File: config.mk
export PLATFORM = ihp-sg13g2
export DESIGN_NAME = adc_sequencer
export DESIGN_NICKNAME = d
export VERILOG_FILES = /design/src/rtl/adc_sequencer.sv
export SDC_FILE = /design/constraint.sdc
export NUM_CORES = 1
export LEC_CHECK = 0
export BUFFER_PORTS_ARGS = -buffer_cell sg13g2_buf_4
export CAP_MARGIN = 20
export CORE_ASPECT_RATIO = 1.4
export CORE_MARGIN = 17
export CORE_UTILIZATION = 40
export DETAILED_ROUTE_END_ITERATION = 8
export HOLD_SLACK_MARGIN = 0.02
export SETUP_SLACK_MARGIN = 0.05
export SLEW_MARGIN = 40
export SYNTH_ARGS = -nofsm -noshare
export SYNTH_HDL_FRONTEND = slang
export SYNTH_SLANG_ARGS = --single-unit
export TNS_END_PERCENT = 100
File: constraint.sdc
create_clock -name CLK -period 1.6 [get_ports CLK]
set_input_delay 0 -clock CLK [delete_from_list [all_inputs] [get_ports CLK]]
set_output_delay 0 -clock CLK [all_outputs]
set_load 0.01 [all_outputs]
File: src/rtl/adc_sequencer.sv
// Sequencer that drives a SAR ADC through 2^avg_log2 conversions and reports sum and average.
// Optional WAIT timeout and sticky err flag are built only when ADC_SEQ_TIMEOUT_EN is defined.
module adc_sequencer #(
    parameter int TIMEOUT_CYCLES = 63,
    parameter int GAP_W          = 8
) (
    input  logic             CLK,
    input  logic             RST,
    input  logic             start,
    input  logic             abort,
    input  logic             cont,
    input  logic [2:0]       avg_log2,
    input  logic [GAP_W-1:0] gap,
    output logic             adc_go,
    input  logic             adc_valid,
    input  logic             adc_sample,
    input  logic [4:0]       adc_result,
    output logic [11:0]      sum,
    output logic [4:0]       avg,
    output logic             done,
    output logic             busy,
    output logic             err,
    output logic             sampling
);

    typedef enum logic [2:0] {
        S_IDLE,
        S_GO,
        S_WAIT,
        S_GAP,
        S_DONE
    } state_t;

    state_t           state_q, state_d;
    logic [11:0]      acc_q, acc_d;
    logic [7:0]       cnt_q, cnt_d;
    logic [GAP_W-1:0] gapCnt_q, gapCnt_d;
    logic [GAP_W-1:0] gapCfg_q, gapCfg_d;
    logic [2:0]       avgLog2_q, avgLog2_d;
    logic [11:0]      sum_q, sum_d;
    logic [4:0]       avg_q, avg_d;
    logic             adcGo_q;
    logic             done_q;
    logic             busy_q;
    logic             sampling_q;

    logic [11:0]      accSum;
    logic [7:0]       cntNext;
    logic [7:0]       target;
    logic             timeoutHit;

    // 128 samples of at most 31 peak at 3968, so the 12-bit accumulator cannot wrap.
    assign accSum  = acc_q + {7'd0, adc_result};
    assign cntNext = cnt_q + 8'd1;
    assign target  = 8'd1 << avgLog2_q;

    always_comb begin
        state_d   = state_q;
        acc_d     = acc_q;
        cnt_d     = cnt_q;
        gapCnt_d  = gapCnt_q;
        gapCfg_d  = gapCfg_q;
        avgLog2_d = avgLog2_q;
        sum_d     = sum_q;
        avg_d     = avg_q;
        if (abort) begin
            state_d = S_IDLE;
        end else begin
            case (state_q)
                S_IDLE: begin
                    if (start) begin
                        state_d   = S_GO;
                        acc_d     = '0;
                        cnt_d     = '0;
                        avgLog2_d = avg_log2;
                        gapCfg_d  = gap;
                    end
                end
                S_GO: begin
                    state_d = S_WAIT;
                end
                S_WAIT: begin
                    if (adc_valid) begin
                        acc_d = accSum;
                        cnt_d = cntNext;
                        if (cntNext == target) begin
                            state_d = S_DONE;
                            sum_d   = accSum;
                            avg_d   = 5'(accSum >> avgLog2_q);
                        end else begin
                            state_d  = S_GAP;
                            gapCnt_d = gapCfg_q;
                        end
                    end else if (timeoutHit) begin
                        state_d = S_DONE;
                        sum_d   = acc_q;
                        avg_d   = 5'(acc_q >> avgLog2_q);
                    end
                end
                S_GAP: begin
                    // A gap of 0 or 1 both give a single GAP cycle.
                    if (gapCnt_q <= GAP_W'(1)) begin
                        state_d  = S_GO;
                        gapCnt_d = '0;
                    end else begin
                        gapCnt_d = gapCnt_q - GAP_W'(1);
                    end
                end
                S_DONE: begin
                    if (cont) begin
                        state_d   = S_GO;
                        acc_d     = '0;
                        cnt_d     = '0;
                        avgLog2_d = avg_log2;
                        gapCfg_d  = gap;
                    end else begin
                        state_d = S_IDLE;
                    end
                end
                default: begin
                    state_d = S_IDLE;
                end
            endcase
        end
    end

    // Outputs are registered from the next state so they line up with the state they describe.
    always_ff @(posedge CLK or posedge RST) begin
        if (RST) begin
            state_q    <= S_IDLE;
            acc_q      <= '0;
            cnt_q      <= '0;
            gapCnt_q   <= '0;
            gapCfg_q   <= '0;
            avgLog2_q  <= '0;
            sum_q      <= '0;
            avg_q      <= '0;
            adcGo_q    <= 1'b0;
            done_q     <= 1'b0;
            busy_q     <= 1'b0;
            sampling_q <= 1'b0;
        end else begin
            state_q    <= state_d;
            acc_q      <= acc_d;
            cnt_q      <= cnt_d;
            gapCnt_q   <= gapCnt_d;
            gapCfg_q   <= gapCfg_d;
            avgLog2_q  <= avgLog2_d;
            sum_q      <= sum_d;
            avg_q      <= avg_d;
            adcGo_q    <= (state_d == S_GO);
            done_q     <= (state_d == S_DONE);
            busy_q     <= (state_d != S_IDLE);
            sampling_q <= adc_sample;
        end
    end

`ifdef ADC_SEQ_TIMEOUT_EN
    localparam int TMR_W = $clog2(TIMEOUT_CYCLES + 1);

    logic [TMR_W-1:0] tmr_q;
    logic             err_q;
    logic             startAccept;

    assign startAccept = (state_q == S_IDLE) && start && !abort;
    assign timeoutHit  = (state_q == S_WAIT) && !adc_valid &&
                         (tmr_q == TMR_W'(TIMEOUT_CYCLES - 1));

    // The timer counts consecutive WAIT cycles; err stays set until the next accepted start.
    always_ff @(posedge CLK or posedge RST) begin
        if (RST) begin
            tmr_q <= '0;
            err_q <= 1'b0;
        end else begin
            if (state_q == S_WAIT && !adc_valid && !abort) begin
                tmr_q <= tmr_q + TMR_W'(1);
            end else begin
                tmr_q <= '0;
            end
            if (startAccept) begin
                err_q <= 1'b0;
            end else if (timeoutHit && !abort) begin
                err_q <= 1'b1;
            end
        end
    end

    assign err = err_q;
`else
    assign timeoutHit = 1'b0;
    assign err        = 1'b0;
`endif

    assign adc_go   = adcGo_q;
    assign done     = done_q;
    assign busy     = busy_q;
    assign sum      = sum_q;
    assign avg      = avg_q;
    assign sampling = sampling_q;

endmodule

==> impl_metrics.py, run 1 <==
metrics = {
    "clock_network": {
        "clock_path_buffers": 2,
        "cts-root-buf": "buf_8",
        "numCtsBuffers": 17,
        "clkLatencyLatePin_ns": 0.30,
        "h-tree-depth": 4,
        "cts.sinks": 62,
        "clk_pin_slew_ns": 0.03,
        "cts_tree": "built",
    },
    "placed_design": {
        "dpl.hpwl_mm": 11.75,
        "port_buffers": 43,
        "postPlaceCellArea_mm2": 0.008159,
        "place_congestion": 0.4582,
    },
    "grt": {
        "grt-ovfl-total": 0,
        "grt_pass1_wl_mm": 24.59,
        "antenna_found_initial": 0,
        "grt_pass1_vias": 3835,
        "grt_use_total": 0.07558,
        "grt_start_max_net_pins": 17,
    },
    "synth": {
        "yosysMostFrequentCell": "dfrbpq_1",
        "synth_cell_type_count": 35,
        "yosys_most_used_dff": "dfrbpq_1",
        "muxShareOfSynthArea": 0.04457,
        "ys_seq_area_frac": 0.4145,
        "synth-seq-cells": 62,
        "synth_xor_area_frac": 0.02971,
        "synth_top_area_frac": 0.4145,
        "synth_common_cells": "dfrbpq_1, o21ai_1, nand2_1, inv_1, nor2_1",
        "synthSimpleGateAreaFrac": 0.2283,
        "yosys-top-cells-area": "dfrbpq_1, o21ai_1, mux2_1",
        "syn_nets": 525,
        "yosys_warnings": 1,
        "synth_comb_area_leader": "simple AND/OR/NAND/NOR gates",
        "synth_area_per_cell_um2": 14.60,
        "synth-compound-area-share": 0.1948,
        "synthCells": 502,
        "netlist_area_mm2": 0.007328,
        "yosysTopAreaCell": "dfrbpq_1",
    },
    "routing": {
        "vias": 3948,
        "routed_wl_mm": 15.63,
        "wire_per_inst_um": 24.62,
        "drt_iter0_drc": 264,
        "ant_nets": 0,
        "firstDrtPassIters": 4,
        "vias_per_cell": 6.217,
        "drc": 0,
    },
    "floorplan": {
        "die_h_um": 194.2,
        "num_rows": 41,
        "die_w_um": 148.4,
        "start_util": 0.4157,
        "tap_cells": 0,
        "fp.dieArea_mm2": 0.02881,
        "io_pins": 45,
        "core_mm2": 0.01763,
    },
    "power_and_ir_drop": {
        "power_density_mw_per_mm2": 652.0,
        "leakage_nw": 576.5,
        "max-vdd-ir-drop_v": 0.03771,
    },
    "flow_run": {
        "drv_cap": 0,
    },
    "setup_path": {
        "worstPathArrival_ns": 1.83,
        "critPathLaunch": "cnt_q[1]$_DFFE_PP0P_",
        "r2r_setup_slack_ns": -0.08,
        "r2r_end": "sum[8]$_DFFE_PP0P_",
        "ff2ff_path_depth": 10,
        "worstPathRequired_ns": 1.75,
        "crit_top_cell": "o21ai_1",
        "path_cells": "and4_2 > nand3_1 > o21ai_1 > o21ai_1 > a221oi_1 > buf_2 > nand2_2 > buf_8 > buf_8 > o21ai_1",
        "critPathMaxFanout": 8,
        "slowest_stage": "and4_2",
        "path_class": "reg2reg",
        "cp-end-kind": "flip-flop",
        "critPathMaxStageDelay_ns": 0.22,
        "timing.rr.start": "cnt_q[1]$_DFFE_PP0P_",
        "start_kind": "flip-flop",
    },
    "layout": {
        "stdcell_area_mm2": 0.009506,
        "n_antenna_cell": 0,
        "fin_util": 0.5392,
        "layout-drive-gt1-share": 0.1764,
        "final_nets": 658,
        "fillCellCount": 990,
        "area_growth_pct": 29.71,
    },
    "timing": {
        "worst_slack_ns": -0.07768,
        "finClkSkew_ns": 0.008956,
        "worst_pin_slew_ns": 0.3226,
        "relSlewSlack": 0.8714,
        "fin_tns_setup_ns": -1.207,
        "max_clock_freq_mhz": 596.1,
        "drv_fanout": 1,
        "min_period_ns": 1.678,
        "slew_violations": 0,
        "setup_viol": 27,
        "finalHoldViolCount": 0,
        "finalCritPeriodShare": 1.049,
        "rsz0062_at_grt": "yes",
    },
    "hold_path": {
        "min_path_type": "in2async",
    },
    "run_status": {
        "violations": "max-fanout violations, negative setup slack",
        "status": "finished with violations",
    },
}
## layer usage
metal / vias to the layer above / track usage / wire [µm]
Metal5: - / 0 / 54
Metal4: 7 / 0.0001605 / 582
Metal3: 101 / 0.1015 / 5860
Metal2: 1779 / 0.2143 / 9135
Metal1: 2061 / - / -
## stage by stage
| stage | setup WS (ns) | total power [mW] | hold slack (ns) | instances |
|---|---|---|---|---|
| global route | -0.2078 | 6.483 | 0.05630 | 635 |
| global placement | -0.07079 | 4.026 | 0.09281 | 578 |
| detailed placement | -0.1056 | 4.055 | 0.09260 | 578 |
| finish | -0.07768 | 6.197 | 0.05560 | 635 |
| CTS | -0.04932 | 6.178 | 0.04541 | 621 |
| floorplan | -0.03167 | 3.595 | 0.03223 | 502 |
## area by class of cell
| class | count | area, µm² | share of cell area |
|---|---|---|---|
| multi-input cells | 359 | 3710 | 0.3903 |
| clock buffers | 17 | 749.3 | 0.07883 |
| inverters | 35 | 196.0 | 0.02061 |
| clock inverters | 2 | 10.89 | 0.001145 |
| repair buffers | 159 | 1787 | 0.1880 |
| tie cells | 1 | 7.258 | 0.0007635 |
| flip-flops and latches | 62 | 3045 | 0.3203 |
## worst max-delay path, delay by kind of cell (launching register included)
kind	cells	cell delay, ns
compound gates	4	0.53
simple gates	3	0.49
buf+inv	3	0.34
flops	1	0.19
## sequential cells by signal, indices dropped and copies added (netlist names)
| signal | count |
|---|---|
| acc_q | 12 |
| state_q | 2 |
| gapCfg_q | 8 |
| sampling | 1 |
| busy | 1 |
| adc_go | 1 |
| sum | 12 |
| avg | 5 |
| done | 1 |
| cnt_q | 8 |
| gapCnt_q | 8 |
| avgLog2_q | 3 |
## power breakdown
part           switching (mW)  total [mW]  internal, mW
Clock                   0.561        2.06          1.50
Combinational           0.757        1.42         0.665
Sequential              0.170        2.72          2.55
## logic make-up after synthesis
kind of cell,after synthesis
xor gates and xnor gates,15
other,1
DFF,62
and+or+nand+nor,187
buffers and inverters,80
muxes,18
AOI/OAI and AO/OA,139
## worst max path at each step
| stage | to | slack (ns) | cells past startpoint |
|---|---|---|---|
| final | sum[8]$_DFFE_PP0P_ | -0.08 | 10 |
| after global routing | gapCnt_q[5]$_DFFE_PP0P_ | -0.21 | 10 |
| after detailed placement | sum[8]$_DFFE_PP0P_ | -0.11 | 10 |
| after floorplan | gapCnt_q[0]$_DFFE_PP0P_ | -0.03 | 13 |
| after global placement | sum[6]$_DFFE_PP0P_ | -0.07 | 10 |
| after CTS | sum[9]$_DFFE_PP0P_ | -0.05 | 11 |
## what timing repair did
action / in CTS / in global routing
pin swaps: 13 / 20
endpoints found under the setup margin: 28 / 34
setup buffers: 10 / 14
endpoints found under the hold margin: 16 / 0
gates resized for setup: 17 / 23
hold buffers: 15 / 0
## placed cells by master (no fill, tap or decap), drive strengths merged, types with 7 or more instances in the layout
cell type / synthesis / routed
buf: 45 / 161
dfrbpq: 62 / 62
o21ai: 57 / 57
nand2: 46 / 46
inv: 35 / 37
nor2: 34 / 34
a21oi: 30 / 30
nor3: 25 / 25
a21o: 24 / 24
a22oi: 20 / 20
and2: 20 / 20
mux2: 18 / 18
nand3: 15 / 15
dlygate4sd3: 0 / 15
a221oi: 8 / 8
xor2: 8 / 8
nand2b: 8 / 8
nand4: 7 / 7
xnor2: 7 / 7
(Power assumes the default switching activity.)
==> run 2, diff against run 1 <==
--- a/config.mk
+++ b/config.mk
@@ -12,6 +12,7 @@
 export CORE_UTILIZATION = 40
 export DETAILED_ROUTE_END_ITERATION = 8
 export HOLD_SLACK_MARGIN = 0.02
+export REMOVE_ABC_BUFFERS = 1
 export SETUP_SLACK_MARGIN = 0.05
 export SLEW_MARGIN = 40
 export SYNTH_ARGS = -nofsm -noshare
==> constraint.sdc (replaced) <==
create_clock -name CLK -period 1.4 [get_ports CLK]
set_input_delay 0 -clock CLK [delete_from_list [all_inputs] [get_ports CLK]]
set_output_delay 0 -clock CLK [all_outputs]
set_load 0.01 [all_outputs]
==> run 2 against run 1 <==
Net effect:
- the run still ends with max-fanout violations, negative setup slack unresolved
- clock power rose by 15%
- worst setup slack worse by 0.26 ns
- clock-buffer cell count stayed put
- clock skew increased by 0.0022 ns
- critical path depth did not move
- die area unchanged
- first-iteration DRC count is 16% higher
- utilization grew 2.7 points
- total power increased by 16%
- global-route usage grew 0.66 points
- critical endpoint is now avg[0]$_DFFE_PP0P_
==> impl_metrics.py, run 2 (same netlist as run 1, synthesis figures left out) <==
metrics = {
    "clock_network": {
        "cts_tree": "built",
        "clkLatencyLatePin_ns": 0.30,
        "numCtsBuffers": 17,
        "clk_pin_slew_ns": 0.03,
        "cts.sinks": 62,
        "h-tree-depth": 4,
        "cts-root-buf": "buf_8",
        "clock_path_buffers": 2,
    },
    "layout": {
        "area_growth_pct": 36.25,
        "n_antenna_cell": 0,
        "stdcell_area_mm2": 0.009985,
        "mostFrequentLayoutCell": "buf_1",
        "final_cells": 704,
        "final_nets": 727,
        "layout-drive-gt1-share": 0.1733,
        "final_cell_mix": "buf_1, dfrbpq_1, o21ai_1, buf_4, nand2_1",
        "fin_util": 0.5663,
    },
    "placed_design": {
        "dpl.hpwl_mm": 12.57,
        "port_buffers": 43,
        "postPlaceCellArea_mm2": 0.008651,
        "pre_cts_ws_ns": -0.2909,
        "place_congestion": 0.4749,
        "dp_cells": 648,
    },
    "setup_path": {
        "worstPathArrival_ns": 1.91,
        "path_class": "reg2reg",
        "path_cells": "and4_2 > nand3_1 > o21ai_1 > o21ai_1 > a221oi_1 > buf_2 > nand2_2 > inv_4 > mux2_1 > a21o_1",
        "ff2ff_path_depth": 10,
        "cp-end-kind": "flip-flop",
        "critPathMaxFanout": 6,
        "timing.rr.start": "cnt_q[3]$_DFFE_PP0P_",
        "worstPathRequired_ns": 1.57,
        "crit_top_cell": "o21ai_1",
        "slowest_stage": "and4_2",
        "r2r_end": "avg[0]$_DFFE_PP0P_",
        "start_kind": "flip-flop",
        "r2r_setup_slack_ns": -0.34,
        "critPathMaxStageDelay_ns": 0.21,
    },
    "run_status": {
        "status": "finished with violations",
        "violations": "max-fanout violations, negative setup slack",
    },
    "timing": {
        "relSlewSlack": 0.8871,
        "slew_violations": 0,
        "fin_hold_ws_ns": 0.08861,
        "worst_pin_slew_ns": 0.2832,
        "drv_fanout": 1,
        "finClkSkew_ns": 0.01111,
        "min_period_ns": 1.740,
        "finalCritPeriodShare": 1.243,
        "max_clock_freq_mhz": 574.7,
        "finalHoldViolCount": 0,
        "setup_viol": 34,
        "worst_slack_ns": -0.3399,
        "rsz0062_at_grt": "yes",
    },
    "routing": {
        "ant_nets": 0,
        "drc": 0,
        "vias": 4266,
        "drt_iter0_drc": 306,
        "wire_per_inst_um": 23.41,
        "vias_per_cell": 6.060,
        "firstDrtPassIters": 4,
        "routed_wl_mm": 16.48,
    },
    "grt": {
        "grt-ovfl-total": 0,
        "grt_pass1_wl_mm": 26.76,
        "grt_start_max_net_pins": 17,
        "antenna_found_initial": 0,
        "grt_pass1_vias": 4295,
        "grt_use_total": 0.08219,
    },
    "flow_run": {
        "drv_cap": 0,
    },
    "floorplan": {
        "io_pins": 45,
        "tap_cells": 0,
        "start_util": 0.4157,
        "die_w_um": 148.4,
        "die_h_um": 194.2,
        "core_mm2": 0.01763,
        "num_rows": 41,
        "fp.dieArea_mm2": 0.02881,
    },
    "power_and_ir_drop": {
        "power_density_mw_per_mm2": 721.0,
        "leakage_nw": 550.0,
        "max-vdd-ir-drop_v": 0.05632,
    },
    "hold_path": {
        "min_path_type": "in2async",
    },
}
-- run 2: cell count changes in the layout (fill, tap and decap cells not counted), sizes merged --
cell	change
buf	+69
-- run 2: through the flow --
stage	TNS [ns]	total power, mW
after floorplan	-10.19	4.002
after CTS	-5.696	7.190
final	-8.493	7.199
after global routing	-11.47	7.541
after detailed placement	-7.091	4.742
after global placement	-5.143	4.695
-- run 2: power by group --
part	switching (mW)	internal, mW	total (mW)
Clock	0.646	1.71	2.36
Combinational	0.902	0.834	1.74
Sequential	0.196	2.91	3.11
-- run 2: worst max path at each step --
stage | startpoint | end | slack [ns] | cells after the start
floorplan | cnt_q[2]$_DFFE_PP0P_ | avg[0]$_DFFE_PP0P_ | -0.55 | 9
global placement | cnt_q[3]$_DFFE_PP0P_ | state_q[1]$_DFF_PP0_ | -0.21 | 10
detailed placement | cnt_q[3]$_DFFE_PP0P_ | gapCnt_q[3]$_DFFE_PP0P_ | -0.29 | 10
CTS | cnt_q[1]$_DFFE_PP0P_ | avg[0]$_DFFE_PP0P_ | -0.23 | 10
global route | cnt_q[3]$_DFFE_PP0P_ | avg[0]$_DFFE_PP0P_ | -0.42 | 10
finish | cnt_q[3]$_DFFE_PP0P_ | avg[0]$_DFFE_PP0P_ | -0.34 | 10
-- run 2: area by class of cell --
class | instances | area, µm²
clock buffers | 17 | 749.3
clock inverters | 2 | 10.89
fillers | 985 | 7646
inverters | 35 | 196.0
multi-input cells | 359 | 3696
flip-flops and latches | 62 | 3043
tie cells | 1 | 7.258
repair buffers | 228 | 2283
-- run 2: timing repair --
action,in CTS,in global routing
endpoints found under the setup margin,33,38
pin swaps,17,20
gates resized for setup,13,25
hold endpoints to repair,16,0
hold buffers,15,0
setup buffers,22,11
-- run 2: layer usage --
layer	global-route usage	up-vias	wire length [µm]
Metal1	-	2192	-
Metal2	0.2238	1924	9474
Metal3	0.1127	150	6117
Metal4	0.006421	0	889
Metal5	0	-	0
-- run 2: critical path, delay by kind of cell (launching register included) --
kind	cells	cell delay [ns]
AOI/OAI and AO/OA	4	0.59
buffers and inverters	2	0.21
DFF	1	0.19
muxes	1	0.16
and+or+nand+nor	3	0.46
